[config.mk]
export PLATFORM = asap7
export DESIGN_NAME = mux_scan_ctrl_flat
export DESIGN_NICKNAME = d
export VERILOG_FILES = /design/src/rtl/mux_scan_ctrl_pkg.sv /design/src/rtl/mux_scan_ctrl_if.sv /design/src/rtl/mux_scan_ctrl_prio_enc4.sv /design/src/rtl/mux_scan_ctrl.sv /design/src/flat_wrapper.sv
export SDC_FILE = /design/constraint.sdc
export NUM_CORES = 1
export LEC_CHECK = 0
export ABC_AREA = 0
export BUFFER_PORTS_ARGS = -buffer_cell BUFx4_ASAP7_75t_R
export CELL_PAD_IN_SITES_DETAIL_PLACEMENT = 2
export CELL_PAD_IN_SITES_GLOBAL_PLACEMENT = 2
export CORE_UTILIZATION = 41
export CORNER = BC
export DETAILED_ROUTE_END_ITERATION = 10
export PLACE_DENSITY = 0.81
export RECOVER_POWER = 50
export SYNTH_ARGS = -nofsm -noshare
export SYNTH_HDL_FRONTEND = slang
export SYNTH_HIERARCHICAL = 1
export SYNTH_MINIMUM_KEEP_SIZE = 0
export SYNTH_SLANG_ARGS = --single-unit
[constraint.sdc]
# times in ps, capacitances in fF
create_clock -name clk -period 580 [get_ports clk]
set_clock_uncertainty 20 [all_clocks]
set_input_delay 87 -clock clk [delete_from_list [all_inputs] [get_ports clk]]
set_output_delay 87 -clock clk [all_outputs]
set_load 2 [all_outputs]
[src/rtl/mux_scan_ctrl_pkg.sv]
// Shared definitions for the 4:1 mux scan controller: FSM states,
// channel count, select width and the default settle time.
package mux_scan_pkg;

  localparam int NCH            = 4;
  localparam int SEL_W          = 2;
  localparam int CNT_W          = 4;
  localparam int DEFAULT_SETTLE = 1;

  typedef enum logic [1:0] {
    ST_IDLE   = 2'd0,
    ST_SETTLE = 2'd1,
    ST_SAMPLE = 2'd2,
    ST_DONE   = 2'd3
  } scan_state_e;

endpackage

[src/rtl/mux_scan_ctrl_if.sv]
// Scan request, mux select/data and result signals between the scan
// controller (slave) and whoever requests scans and owns the mux (master).
interface mux_scan_ctrl_if;

  logic       start;
  logic       abort;
  logic       mux_out;
  logic       s1;
  logic       s0;
  logic       busy;
  logic       done;
  logic [3:0] sample;
  logic       max_valid;
  logic [1:0] max_idx;

  modport slave (
    input  start, abort, mux_out,
    output s1, s0, busy, done, sample, max_valid, max_idx
  );

  modport master (
    output start, abort, mux_out,
    input  s1, s0, busy, done, sample, max_valid, max_idx
  );

endinterface

[src/rtl/mux_scan_ctrl_prio_enc4.sv]
// 4-bit priority encoder: reports whether any bit is set and the index
// of the highest set bit (0 when nothing is set).
module prio_enc4 (
  input  logic [3:0] vec,
  output logic       valid,
  output logic [1:0] idx
);

  // Highest set bit wins; the index defaults to 0 for an all-zero vector.
  always_comb begin
    valid = |vec;
    idx   = 2'd0;
    if (vec[3])      idx = 2'd3;
    else if (vec[2]) idx = 2'd2;
    else if (vec[1]) idx = 2'd1;
  end

endmodule

[src/rtl/mux_scan_ctrl.sv]
// Steps the select lines of a downstream 4:1 mux through all channels,
// waits SETTLE cycles on each, captures the mux output into a shadow
// register and publishes the result with a priority-encoded summary.
module mux_scan_ctrl
  import mux_scan_pkg::*;
#(
  parameter int SETTLE = DEFAULT_SETTLE
) (
  input logic              clk,
  input logic              rst_n,
  mux_scan_ctrl_if.slave   bus
);

  localparam logic [CNT_W-1:0] SETTLE_LAST = CNT_W'(SETTLE - 1);
  localparam logic [SEL_W-1:0] LAST_CH     = SEL_W'(NCH - 1);

  scan_state_e      state_q, state_d;
  logic [SEL_W-1:0] ch_q, ch_d;
  logic [CNT_W-1:0] cnt_q, cnt_d;
  logic [NCH-1:0]   shadow_q, shadow_d;
  logic [SEL_W-1:0] sel_q, sel_d;
  logic             publish;

  logic [NCH-1:0]   sample_q;
  logic             max_valid_q;
  logic [1:0]       max_idx_q;

  logic             enc_valid;
  logic [1:0]       enc_idx;

  // Summary of the shadow contents as they will look after this edge, so
  // the registered result lines up with the published sample.
  prio_enc4 u_prio_enc4 (
    .vec   (shadow_d),
    .valid (enc_valid),
    .idx   (enc_idx)
  );

  // Next-state logic; abort cancels SETTLE/SAMPLE but never a DONE pulse.
  always_comb begin
    state_d  = state_q;
    ch_d     = ch_q;
    cnt_d    = cnt_q;
    shadow_d = shadow_q;
    publish  = 1'b0;
    case (state_q)
      ST_IDLE: begin
        if (bus.start && !bus.abort) begin
          state_d  = ST_SETTLE;
          ch_d     = '0;
          cnt_d    = '0;
          shadow_d = '0;
        end
      end
      ST_SETTLE: begin
        if (bus.abort) begin
          state_d = ST_IDLE;
          ch_d    = '0;
          cnt_d   = '0;
        end else begin
          cnt_d = cnt_q + 1'b1;
          if (cnt_q == SETTLE_LAST) state_d = ST_SAMPLE;
        end
      end
      ST_SAMPLE: begin
        if (bus.abort) begin
          state_d = ST_IDLE;
          ch_d    = '0;
          cnt_d   = '0;
        end else begin
          shadow_d[ch_q] = bus.mux_out;
          if (ch_q == LAST_CH) begin
            state_d = ST_DONE;
            ch_d    = '0;
            cnt_d   = '0;
            publish = 1'b1;
          end else begin
            state_d = ST_SETTLE;
            ch_d    = ch_q + 1'b1;
            cnt_d   = '0;
          end
        end
      end
      ST_DONE: begin
        state_d = ST_IDLE;
      end
      default: begin
        state_d = ST_IDLE;
        ch_d    = '0;
        cnt_d   = '0;
      end
    endcase

    sel_d = ((state_d == ST_SETTLE) || (state_d == ST_SAMPLE)) ? ch_d : '0;
  end

  // Scan state, channel, settle counter, shadow and select registers.
  always_ff @(posedge clk or negedge rst_n) begin
    if (!rst_n) begin
      state_q  <= ST_IDLE;
      ch_q     <= '0;
      cnt_q    <= '0;
      shadow_q <= '0;
      sel_q    <= '0;
    end else begin
      state_q  <= state_d;
      ch_q     <= ch_d;
      cnt_q    <= cnt_d;
      shadow_q <= shadow_d;
      sel_q    <= sel_d;
    end
  end

  // Published results change only on the edge that enters DONE.
  always_ff @(posedge clk or negedge rst_n) begin
    if (!rst_n) begin
      sample_q    <= '0;
      max_valid_q <= 1'b0;
      max_idx_q   <= '0;
    end else if (publish) begin
      sample_q    <= shadow_d;
      max_valid_q <= enc_valid;
      max_idx_q   <= enc_idx;
    end
  end

  assign bus.s1        = sel_q[1];
  assign bus.s0        = sel_q[0];
  assign bus.busy      = (state_q == ST_SETTLE) || (state_q == ST_SAMPLE);
  assign bus.done      = (state_q == ST_DONE);
  assign bus.sample    = sample_q;
  assign bus.max_valid = max_valid_q;
  assign bus.max_idx   = max_idx_q;

endmodule

[src/flat_wrapper.sv]
// flat-port wrapper written by rule: the top's interface ports become plain ports
module mux_scan_ctrl_flat import mux_scan_pkg::*;
#(
  parameter int SETTLE = DEFAULT_SETTLE
)
  (clk, rst_n, bus_start, bus_abort, bus_mux_out, bus_s1, bus_s0, bus_busy, bus_done, bus_sample, bus_max_valid, bus_max_idx);
  mux_scan_ctrl_if bus_i ();
  input logic clk;
  input logic rst_n;
  input wire logic [$bits(bus_i.start)-1:0] bus_start;
  input wire logic [$bits(bus_i.abort)-1:0] bus_abort;
  input wire logic [$bits(bus_i.mux_out)-1:0] bus_mux_out;
  output wire logic [$bits(bus_i.s1)-1:0] bus_s1;
  output wire logic [$bits(bus_i.s0)-1:0] bus_s0;
  output wire logic [$bits(bus_i.busy)-1:0] bus_busy;
  output wire logic [$bits(bus_i.done)-1:0] bus_done;
  output wire logic [$bits(bus_i.sample)-1:0] bus_sample;
  output wire logic [$bits(bus_i.max_valid)-1:0] bus_max_valid;
  output wire logic [$bits(bus_i.max_idx)-1:0] bus_max_idx;
  assign bus_i.start = bus_start;
  assign bus_i.abort = bus_abort;
  assign bus_i.mux_out = bus_mux_out;
  assign bus_s1 = bus_i.s1;
  assign bus_s0 = bus_i.s0;
  assign bus_busy = bus_i.busy;
  assign bus_done = bus_i.done;
  assign bus_sample = bus_i.sample;
  assign bus_max_valid = bus_i.max_valid;
  assign bus_max_idx = bus_i.max_idx;
  mux_scan_ctrl #(.SETTLE(SETTLE)) u_core (.clk(clk), .rst_n(rst_n), .bus(bus_i));
endmodule
[asap7_excerpts/config.mk]
# From asap7/config.mk (excerpt)
# A value set with ?= is a default, which the design's own settings replace.
export DONT_USE_CELLS          = *x1p*_ASAP7* *xp*_ASAP7*
export DONT_USE_CELLS          += SDF* ICG*
export MIN_ROUTING_LAYER       ?= M2
export MIN_CLK_ROUTING_LAYER   ?= M4
export MAX_ROUTING_LAYER       ?= M7
[asap7_excerpts/tech.lef]
# From asap7/lef/asap7_tech_1x_201209.lef (excerpt)
LAYER M1
  TYPE ROUTING ;
  DIRECTION VERTICAL ;
  PITCH 0.036 ;
  WIDTH 0.018 ;
END M1
LAYER M2
  TYPE ROUTING ;
  DIRECTION HORIZONTAL ;
  WIDTH 0.018 ;
  PITCH 0.045 0.036 ;
END M2
LAYER M3
  TYPE ROUTING ;
  DIRECTION VERTICAL ;
  PITCH 0.036 ;
  WIDTH 0.018 ;
END M3
LAYER M4
  TYPE ROUTING ;
  DIRECTION HORIZONTAL ;
  PITCH 0.048 ;
  WIDTH 0.024 ;
END M4
LAYER M5
  TYPE ROUTING ;
  DIRECTION VERTICAL ;
  PITCH 0.048 ;
  WIDTH 0.024 ;
END M5
LAYER M6
  TYPE ROUTING ;
  DIRECTION HORIZONTAL ;
  PITCH 0.064 ;
  WIDTH 0.032 ;
END M6
LAYER M7
  TYPE ROUTING ;
  DIRECTION VERTICAL ;
  PITCH 0.064 ;
  WIDTH 0.032 ;
  TYPE ROUTING ;
  DIRECTION VERTICAL ;
END M7
# From asap7/lef/asap7sc7p5t_28_R_1x_220121a.lef (excerpt)
SITE asap7sc7p5t
  CLASS CORE ;
  SIZE 0.054 BY 0.270 ;
END asap7sc7p5t
[asap7_excerpts/setRC.tcl]
# From asap7/setRC.tcl (excerpt)
# kohm/um and fF/um, for estimates until the routed wires are extracted.
set_layer_rc -layer M2 -resistance 4.62311E-02 -capacitance 1.84542E-01
set_layer_rc -layer M3 -resistance 3.63251E-02 -capacitance 1.53955E-01
set_layer_rc -layer M4 -resistance 2.03083E-02 -capacitance 1.89434E-01
set_layer_rc -layer M5 -resistance 1.93005E-02 -capacitance 1.71593E-01
set_layer_rc -layer M6 -resistance 1.18619E-02 -capacitance 1.76146E-01
set_layer_rc -layer M7 -resistance 1.25311E-02 -capacitance 1.47030E-01
set_wire_rc -signal -resistance 3.23151E-02 -capacitance 1.73323E-01
set_wire_rc -clock -resistance 5.13971E-02 -capacitance 1.44549E-01
[asap7_excerpts/cells.lib]
/* An excerpt, not the whole library; the values are those that the flow read. It holds, for a
   selection of cell families, the type with the most total area after synthesis. Some cells of the
   worst setup path after synthesis are included. Delay tables are given for some arcs of that path.
   Where several tables fit an arc's edges, the slowest sets its delay; tables that set no delay on
   this path are left out. Units and nominal conditions, the same in each file, are given once.
   Other cells, attributes and tables are omitted. */
/* asap7/lib/NLDM/asap7sc7p5t_AO_RVT_FF_nldm_211120.lib.gz */
library (asap7sc7p5t_AO_RVT_FF_nldm_211120) {
  delay_model : table_lookup;
  capacitive_load_unit (1,ff);
  leakage_power_unit : "1pW";
  time_unit : "1ps";
  voltage_unit : "1V";
  nom_temperature : 0;
  nom_voltage : 0.77;
  operating_conditions (PVT_0P77V_0C) {
    process : 1;
    temperature : 0;
    voltage : 0.77;
  }
  cell (AO21x1_ASAP7_75t_R) {
    area : 0.08748;
    leakage_power () {
      value : 82.0151;
    }
    pin (Y) {
      direction : output;
      function : "(A1 * A2) + (B)";
    }
    pin (A1) {
      direction : input;
      capacitance : 0.620008;
    }
    pin (A2) {
      direction : input;
      capacitance : 0.634173;
    }
    pin (B) {
      direction : input;
      capacitance : 0.634463;
    }
  }
}
/* asap7/lib/NLDM/asap7sc7p5t_INVBUF_RVT_FF_nldm_220122.lib.gz */
library (asap7sc7p5t_INVBUF_RVT_FF_nldm_211120) {
  cell (INVx1_ASAP7_75t_R) {
    area : 0.04374;
    leakage_power () {
      value : 32.6162;
    }
    pin (Y) {
      direction : output;
      function : "!A";
    }
    pin (A) {
      direction : input;
      capacitance : 0.683716;
    }
  }
}
/* asap7/lib/NLDM/asap7sc7p5t_OA_RVT_FF_nldm_211120.lib.gz */
library (asap7sc7p5t_OA_RVT_FF_nldm_211120) {
  lu_table_template (delay_template_7x7_x1) {
    variable_1 : input_net_transition;
    variable_2 : total_output_net_capacitance;
  }
  cell (OAI22x1_ASAP7_75t_R) {
    area : 0.1458;
    pin (Y) {
      direction : output;
      function : "(!A1 * !A2) + (!B1 * !B2)";
      timing () {
        related_pin : "A2";
        timing_sense : negative_unate;
        timing_type : combinational;
        when : "(!A1 * B1 * !B2)";
        cell_rise (delay_template_7x7_x1) {
          index_1 ("5, 10, 20, 40, 80, 160, 320");
          index_2 ("0.72, 1.44, 2.88, 5.76, 11.52, 23.04, 46.08");
          values ( \
            "7.37421, 9.38994, 13.2376, 20.7513, 35.47, 64.6304, 122.882", \
            "8.87031, 10.8412, 14.685, 22.2502, 36.9706, 66.1247, 124.354", \
            "11.1002, 13.6362, 17.8157, 25.283, 40.0352, 69.1907, 127.429", \
            "14.253, 17.5424, 22.951, 31.5837, 46.4873, 75.6127, 133.583", \
            "18.7911, 22.9793, 29.9468, 41.3655, 59.1375, 88.2907, 146.204", \
            "25.7618, 30.9559, 39.7379, 54.5171, 77.4222, 113.722, 172.232", \
            "36.1293, 42.7219, 54.0569, 72.8245, 103.007, 149.811, 223.638" \
          );
        }
      }
    }
    pin (A1) {
      direction : input;
      capacitance : 1.19764;
    }
    pin (A2) {
      direction : input;
      capacitance : 1.33519;
    }
    pin (B1) {
      direction : input;
      capacitance : 1.10439;
    }
    pin (B2) {
      direction : input;
      capacitance : 1.24926;
    }
  }
}
/* asap7/lib/NLDM/asap7sc7p5t_SIMPLE_RVT_FF_nldm_211120.lib.gz */
library (asap7sc7p5t_SIMPLE_RVT_FF_nldm_250407) {
  lu_table_template (delay_template_7x7) {
    variable_1 : input_net_transition;
    variable_2 : total_output_net_capacitance;
  }
  cell (AND3x1_ASAP7_75t_R) {
    area : 0.08748;
    cell_leakage_power : 64.4823;
    leakage_power () {
      value : 64.4823;
    }
    pin (Y) {
      direction : output;
      function : "(A * B * C)";
    }
    pin (A) {
      direction : input;
      capacitance : 0.653322;
    }
    pin (B) {
      direction : input;
      capacitance : 0.612447;
    }
    pin (C) {
      direction : input;
      capacitance : 0.645417;
    }
  }
  cell (OR3x1_ASAP7_75t_R) {
    area : 0.08748;
    cell_leakage_power : 72.8067;
    leakage_power () {
      value : 72.8067;
    }
    pin (Y) {
      direction : output;
      function : "(A) + (B) + (C)";
    }
    pin (A) {
      direction : input;
      capacitance : 0.653695;
    }
    pin (B) {
      direction : input;
      capacitance : 0.613187;
    }
    pin (C) {
      direction : input;
      capacitance : 0.646268;
    }
  }
  cell (OR3x2_ASAP7_75t_R) {
    area : 0.10206;
    pin (Y) {
      direction : output;
      function : "(A) + (B) + (C)";
      timing () {
        related_pin : "C";
        timing_sense : positive_unate;
        timing_type : combinational;
        cell_rise (delay_template_7x7) {
          index_1 ("5, 10, 20, 40, 80, 160, 320");
          index_2 ("1.44, 2.88, 5.76, 11.52, 23.04, 46.08, 92.16");
          values ( \
            "12.4808, 14.7455, 18.8078, 26.5541, 41.8368, 72.2796, 133.058", \
            "14.0568, 16.3105, 20.375, 28.1299, 43.4194, 73.851, 134.651", \
            "16.7961, 19.055, 23.1142, 30.8695, 46.1696, 76.6161, 137.422", \
            "20.5138, 22.815, 26.9135, 34.7136, 50.0207, 80.4651, 141.268", \
            "25.2452, 27.6359, 31.7748, 39.5395, 54.8704, 85.3567, 146.15", \
            "30.8056, 33.498, 37.6854, 45.4625, 60.7026, 91.1977, 152.028", \
            "36.8221, 39.8304, 44.447, 52.3758, 67.5624, 97.9485, 158.842" \
          );
        }
      }
    }
    pin (A) {
      direction : input;
      capacitance : 0.654571;
    }
    pin (B) {
      direction : input;
      capacitance : 0.613134;
    }
    pin (C) {
      direction : input;
      capacitance : 0.643408;
    }
  }
}
/* asap7/lib/NLDM/asap7sc7p5t_SEQ_RVT_FF_nldm_220123.lib */
library (asap7sc7p5t_SEQ_RVT_FF_nldm_220123) {
  cell (DFFASRHQNx1_ASAP7_75t_R) {
    area : 0.37908;
    leakage_power () {
      value : 190.671;
    }
    pin (QN) {
      direction : output;
      function : "IQN";
    }
    pin (CLK) {
      direction : input;
      capacitance : 0.503152;
    }
    pin (D) {
      direction : input;
      capacitance : 0.623429;
    }
    pin (RESETN) {
      direction : input;
      capacitance : 0.802909;
    }
    pin (SETN) {
      direction : input;
      capacitance : 1.16446;
    }
    ff (IQN,IQNN) {
      clear : "!SETN";
      clocked_on : "CLK";
      next_state : "!D";
      preset : "!RESETN";
    }
  }
}
# == Yosys cells after proc, flatten, opt, wreduce, memory -nomap -nowiden ==
# Cells that the tools add are included.
# word_totals
register_bits,21
latch_bits,0
ramBits,0
romBits,0
in_bits,5
out_inout_bits,11
wordCells,56
n_memories,0
# classes
add_sub_neg,2
n_mul,0
n_div,0
order_cmp,2
n_eq_ne,7
shift,0
muxes,27
bitwise,0
n_reduce_logical,10
# op_table
operator,n
2-to-1 mux 2 bit,12
2-to-1 mux 4 bit,4
case mux 4 bit (3 select lines),1
"equality test 2 bit, second input constant",4
case mux 2 bit (4 select lines),1
case mux 4 bit (2 select lines),1
case mux 2 bit (3 select lines),1
2-to-1 mux 1 bit,5
"adder 4 x 1 -> 4 bit, second input constant",1
bitwise mux 4 bit,1
"equality test 2 x 1 -> 1 bit, second input constant",2
logical NOT 4 bit,1
OR reduction 4 bit,1
"< comparator 2 x 3 -> 1 bit, second input constant",1
nonzero test 3 bit,1
"adder 2 x 1 -> 2 bit, second input constant",1
demux 1 bit (select 2 bit),1
"greater-or-equal comparator 2 x 1 -> 1 bit, second input constant",1
logical AND 1 bit,2
logical NOT 2 bit,1
logical OR 1 bit,2
"inequality test 2 x 1 -> 1 bit, second input constant",1
AND reduction 2 bit,1
logical NOT 1 bit,1

# == Logic depth before layout (Yosys ltp) ==
# depth
ltp_word,10
mapped_depth,9
ltp_nobuf,8

# == By module ==
# Netlist, hierarchy kept.
# modules_own_cells
mod,instances,cells_per_inst,area_per_inst_um2,seq_area_each_um2
mux_scan_ctrl,1,120,16.986,7.961
prio_enc4,1,4,0.408,0.000

# == Worst setup path after synthesis ==
# OpenSTA, ideal clock, no wires.
# synth_path
path_kind,input port to flip-flop
start,input bus_abort
end,"register u_core.max_valid_q, in the netlist u_core/bus.max_valid"
setup_ps,14.7
arrival_ps,239.4
t_required_ps,545.3
slack_ps,305.8
path_stages,9
n_path_buf,2
path_cell_list,BUFx6f OR3x1 OR3x1 BUFx6f OAI22x1 OR2x6 OR3x2 AND3x1 AO21x1
# synth_via
elab_chain_cells,5
elab_cells_between_ends,8
classes_between,mux (5); reduce/logical (3)
# synth_lines
element,line_no,source
from (decl),flat_wrapper.sv:11,input wire logic [$bits(bus_i.abort)-1:0] bus_abort;
logical NOT 1 bit,mux_scan_ctrl.sv:48,if (bus.start && !bus.abort) begin
logical AND 1 bit,mux_scan_ctrl.sv:48,
2-to-1 mux 4 bit,mux_scan_ctrl.sv:48,
case mux 4 bit (2 select lines) *,mux_scan_ctrl.sv:46,case (state_q)
via u_core.shadow_d[3],mux_scan_ctrl.sv:20,"logic [NCH-1:0] shadow_q, shadow_d;"
OR reduction 4 bit *,mux_scan_ctrl_prio_enc4.sv:11,valid = |vec;
via u_core.enc_valid,mux_scan_ctrl.sv:28,logic enc_valid;
to (signal assigned),mux_scan_ctrl.sv:122,max_valid_q <= enc_valid;
to (decl),mux_scan_ctrl.sv:25,logic max_valid_q;
# The timed path passes the listed nets; every way through them passes the cells marked *.
# A chain may end at the register's enable or synchronous reset.

# == Final worst setup path ==
# layout_path
start,register u_core.state_q[0]
end,"register u_core.max_valid_q, in the netlist u_core/bus.max_valid"
# layout_via
elab_chain_cells,3
elab_cells_between_ends,5
classes_between,eq/ne (1); mux (2); reduce/logical (2)
# layout_lines
element,line_no,source
from (decl),mux_scan_ctrl.sv:17,"scan_state_e state_q, state_d;"
from (signal assigned),mux_scan_ctrl.sv:106,state_q <= state_d;
equality test 2 bit or logical NOT 2 bit (tied branches),mux_scan_ctrl.sv:46,
case mux 4 bit (2 select lines) *,mux_scan_ctrl.sv:46,
via u_core.shadow_d[3],mux_scan_ctrl.sv:20,
OR reduction 4 bit *,mux_scan_ctrl_prio_enc4.sv:11,
via u_core.enc_valid,mux_scan_ctrl.sv:28,
# Marks and branches as above.

# == Use of the excerpt's cells after synthesis ==
# synth_cell_usage
cell,n,area_um2
DFFASRHQNx1,21,7.961
AO21x1,11,0.962
INVx1,21,0.919
AND3x1,7,0.612
OR3x1,7,0.612
OAI22x1,1,0.146
OR3x2,1,0.102
other types (22),55,6.080
all cells,124,17.394

# == Cell delays on the worst setup path before layout ==
# OpenSTA, ideal clock, no wires.
# synth_launch
path_kind,input port to flip-flop
input_arrival_ps,87.0
# synth_path_arcs
cell,arc,edge_in_out,input_transition_ps,load_fF,cell_delay_ps,t_out_ps
BUFx6f,A->Y,fall->fall,0.0,8.15,12.7,99.7
OR3x1,B->Y,fall->fall,10.3,1.33,22.5,122.2
OR3x1,C->Y,fall->fall,11.6,2.41,26.3,148.6
BUFx6f,A->Y,fall->fall,16.8,8.89,18.6,167.2
OAI22x1,A2->Y,fall->rise,11.2,2.33,13.6,180.7
OR2x6,B->Y,rise->rise,24.6,1.28,20.1,200.9
OR3x2,C->Y,rise->rise,6.3,0.65,11.7,212.5
AND3x1,A->Y,rise->rise,5.3,0.63,15.8,228.3
AO21x1,B->Y,rise->rise,8.7,0.62,11.2,239.4
# synth_capture
arrival_ps,239.4
t_required_ps,545.3
slack_ps,305.8

==> impl_results.md <==
- Sw frac: 39.0%
- Gr busiest metal: M2
- M4 Usage GRT: 1.79%
- M2 Use GR: 14.7%
- CTS Sinks: 21
- Clock power share: 22.8%
- Final setup viols: 0
- Wire length on M2: 145 µm
- Final Non-Filler Cells: 201
- Final Max Tran Viols: 0
- Worst skew pair latency: 35 ps
- # IOs: 16
- Placed inst area: 20.3 µm²
- Gate power share: 30.0%
- Synth Area per Inst: 0.140 µm²
- Buffers on Ports: 15
- Leakage: 10.5 nW
- DRC Markers: 0
- Largest net degree at the start of global routing: 22
- CTS H-tree depth: 1
- Hold Crit Class: reg -> reg
- Setup TNS: 0 ps
- Worst slew pin tran: 104 ps
- CP top delay family: simple AND/OR/NAND/NOR gates
- Post-DP HPWL: 290 µm
- Vias per cell: 6.21
- RSZ-0062 raised after global routing: false
- Clock-pin transition on the worst setup and hold timing paths: 27 ps
- Post-CTS Resized: 0
- NumNets Final: 161
- Final ANT Viol Nets: 0
- Crit end category: register
- M3 wire length: 188 µm
- Max-Cap Viols: 0
- CP Max Fanout: 18
- Hold Fails Final Rpt: 0
- Synth Register Bits: 21
- M3 global-route usage: 14.3%
- Kind of critical path: reg -> reg
- Via count: 1,248
- GP Congestion: 0.489
- Post-Route WL: 363 µm
- GR Overflow Total: 0
- Maximum VDD drop: 0.00122 V
- Period Utilization, post-route: 51.9%
- Synthesized netlist cell count: 124
- Critical Path RT: 582 ps
- DRT Pass-1 Iters: 3
- Post-Layout Inst Area: 20.6 µm²
- DR WL/cell: 1.81 µm
- Area delta synth->final: 18.3%
- Total CTS buffers: 3
- Seq/Total Area, Yosys: 45.8%
- Root Driver: BUFx2
- CP Cell Sequence: INVx1 -> OR3x1 -> OAI22x1 -> OR2x6 -> OR3x2 -> AND3x1 -> AO21x1
- Critical Path Max Stage Delay: 85 ps
- Row cnt: 23
- Post-Route Utilization: 51.1%
- Yosys Warn Count: 34
- Worst path slowest cell: DFFASRHQNx1
- Psw: 0.0446 mW
- Achievable Freq: 3320 MHz
- Share of cells above drive strength 1: 22.6%
- CTS tree: built
- First-pass GRT wire length: 595 µm
- Arrival time worst endpoint: 303 ps
- Die outline area: 72.5 µm²
- Iteration-0 DRC Markers: 46
- Worst Path Buf+Inv: 1
- Flop pwr share: 47.2%
- WL M4: 18 µm
- Vias in the first global route: 1,201
- Status: completed
- Hold Buf Count CTS: 0
- Critical Path Start Type: register
- Netlist cell types: 29
- Die height: 8.51 µm
- Int Power: 0.0698 mW
- Dpl cells: 197
- Core Area: 40.2 µm²
- GRT Overall Usage: 6.80%
- # diodes: 0
- Post-CTS setup buffer count: 0
- DIE WIDTH: 8.51 µm
- Initial Util: 43.2%
- Mapped Area: 17.4 µm²
- CTS max path bufs: 2
- Final min period: 301 ps
- Fill cell count: 269
- Power, Total: 0.114 mW
- Worst rel slew slack: 67.4%
- Pwr/cell area: 5560 nW/µm²
-- layout by cell type, fill, tap and decap left out, types with 2 or more instances in the layout --
| cell | instances |
|---|---|
| INVx1 | 21 |
| DFFASRHQNx1 | 21 |
| TIEHIx1 | 21 |
| BUFx4 | 14 |
| AO21x1 | 11 |
| OR3x1 | 7 |
| AND3x1 | 7 |
| AOI21x1 | 6 |
| NAND2x1 | 6 |
| BUFx2 | 5 |
| OA21x2 | 5 |
| AND4x1 | 5 |
| AND2x2 | 4 |
| AO221x1 | 4 |
| OAI21x1 | 3 |
| XOR2x2 | 2 |
| NOR2x1 | 2 |
| NOR3x1 | 2 |
-- layer usage --
layer	vias up	share of wire [%]
M6	0	0
M3	54	52
M7	-	0
M1	457	-
M5	0	3.0
M2	726	40
M4	11	5.0
-- layout make-up --
cell class              count  area, µm²  area share (%)
flip-flops and latches     21       7.96            38.7
repair buffers             15       1.50            7.30
multi-input cells          73       7.64            37.1
clock buffers               4      0.292            1.42
tie cells                  21      0.919            4.46
well taps                  46       1.34            6.52
inverters                  21      0.919            4.46
-- Yosys cell counts --
master       count  area (µm²)
TIEHIx1          1      0.0437
AND3x2           1       0.102
OR3x1            7       0.612
OR2x2            1      0.0875
INVx1           21       0.919
OR4x1            1       0.102
OAI21x1          3       0.350
OA211x2          1       0.117
AND4x1           5       0.510
AND3x1           7       0.612
BUFx3            1      0.0875
XOR2x2           2       0.321
NAND2x1          6       0.525
BUFx2            3       0.219
OAI22x1          1       0.146
BUFx6f           2       0.292
OR3x2            1       0.102
AO21x1          11       0.962
OR2x6            1       0.175
AOI22x1          1       0.146
AO22x1           1       0.131
AO221x1          4       0.583
AOI21x1          6       0.700
DFFASRHQNx1     21        7.96
AND2x2           4       0.350
NOR2x1           2       0.175
NOR3x1           2       0.321
OA21x2           5       0.510
BUFx4f           2       0.233
-- power groups by stage --
stage	Combinational, mW	Clock (mW)	Sequential (mW)
2_1_floorplan	0.0358	0	0.0485
3_3_place_gp	0.0337	0	0.0550
3_5_place_dp	0.0342	0	0.0553
4_1_cts	0.0344	0.0265	0.0540
5_1_grt	0.0361	0.0277	0.0548
6_report	0.0343	0.0260	0.0540
-- through the flow --
stage / hold WS (ps) / setup slack, ps
after floorplan: 17.7 / 306
after detailed placement: 19.8 / 270
after global routing: 21.2 / 270
after global placement: 19.2 / 275
final: 20.0 / 279
after CTS: 19.7 / 282
-- path summary, 6_finish.rpt --
kind	from	endpoint	slack [ps]	cells after the start
max	u_core/state_q[0]	u_core/bus.max_valid	279	7
max reg2reg	u_core/state_q[0]	u_core/bus.max_valid	279	7
min	u_core/shadow_q[3]	u_core/shadow_q[3]	20	1
min in group asynchronous	rst_n	u_core/cnt_q[3]	36	1
min reg2reg	u_core/shadow_q[3]	u_core/shadow_q[3]	20	1
max in group asynchronous	rst_n	u_core/bus.sample[2]	488	1
-- cell families after synthesis --
family | count (synthesis) | share of synthesized area (%)
DFF | 21 | 45.8
buffers and inverters | 29 | 10.1
and+or+nand+nor | 38 | 21.1
xor gates and xnor gates | 2 | 1.84
AOI/OAI and AO/OA | 33 | 21.0
other | 1 | 0.251
-- state kept, by name (all words and copies together), names as in the netlist --
register and flops:
u_core/bus.max_idx 2, u_core/bus.max_valid 1, u_core/bus.sample 4, u_core/ch_q 2, u_core/cnt_q 4, u_core/sel_q 2
u_core/shadow_q 4, u_core/state_q 2
Power figures use the tool's default switching activity.
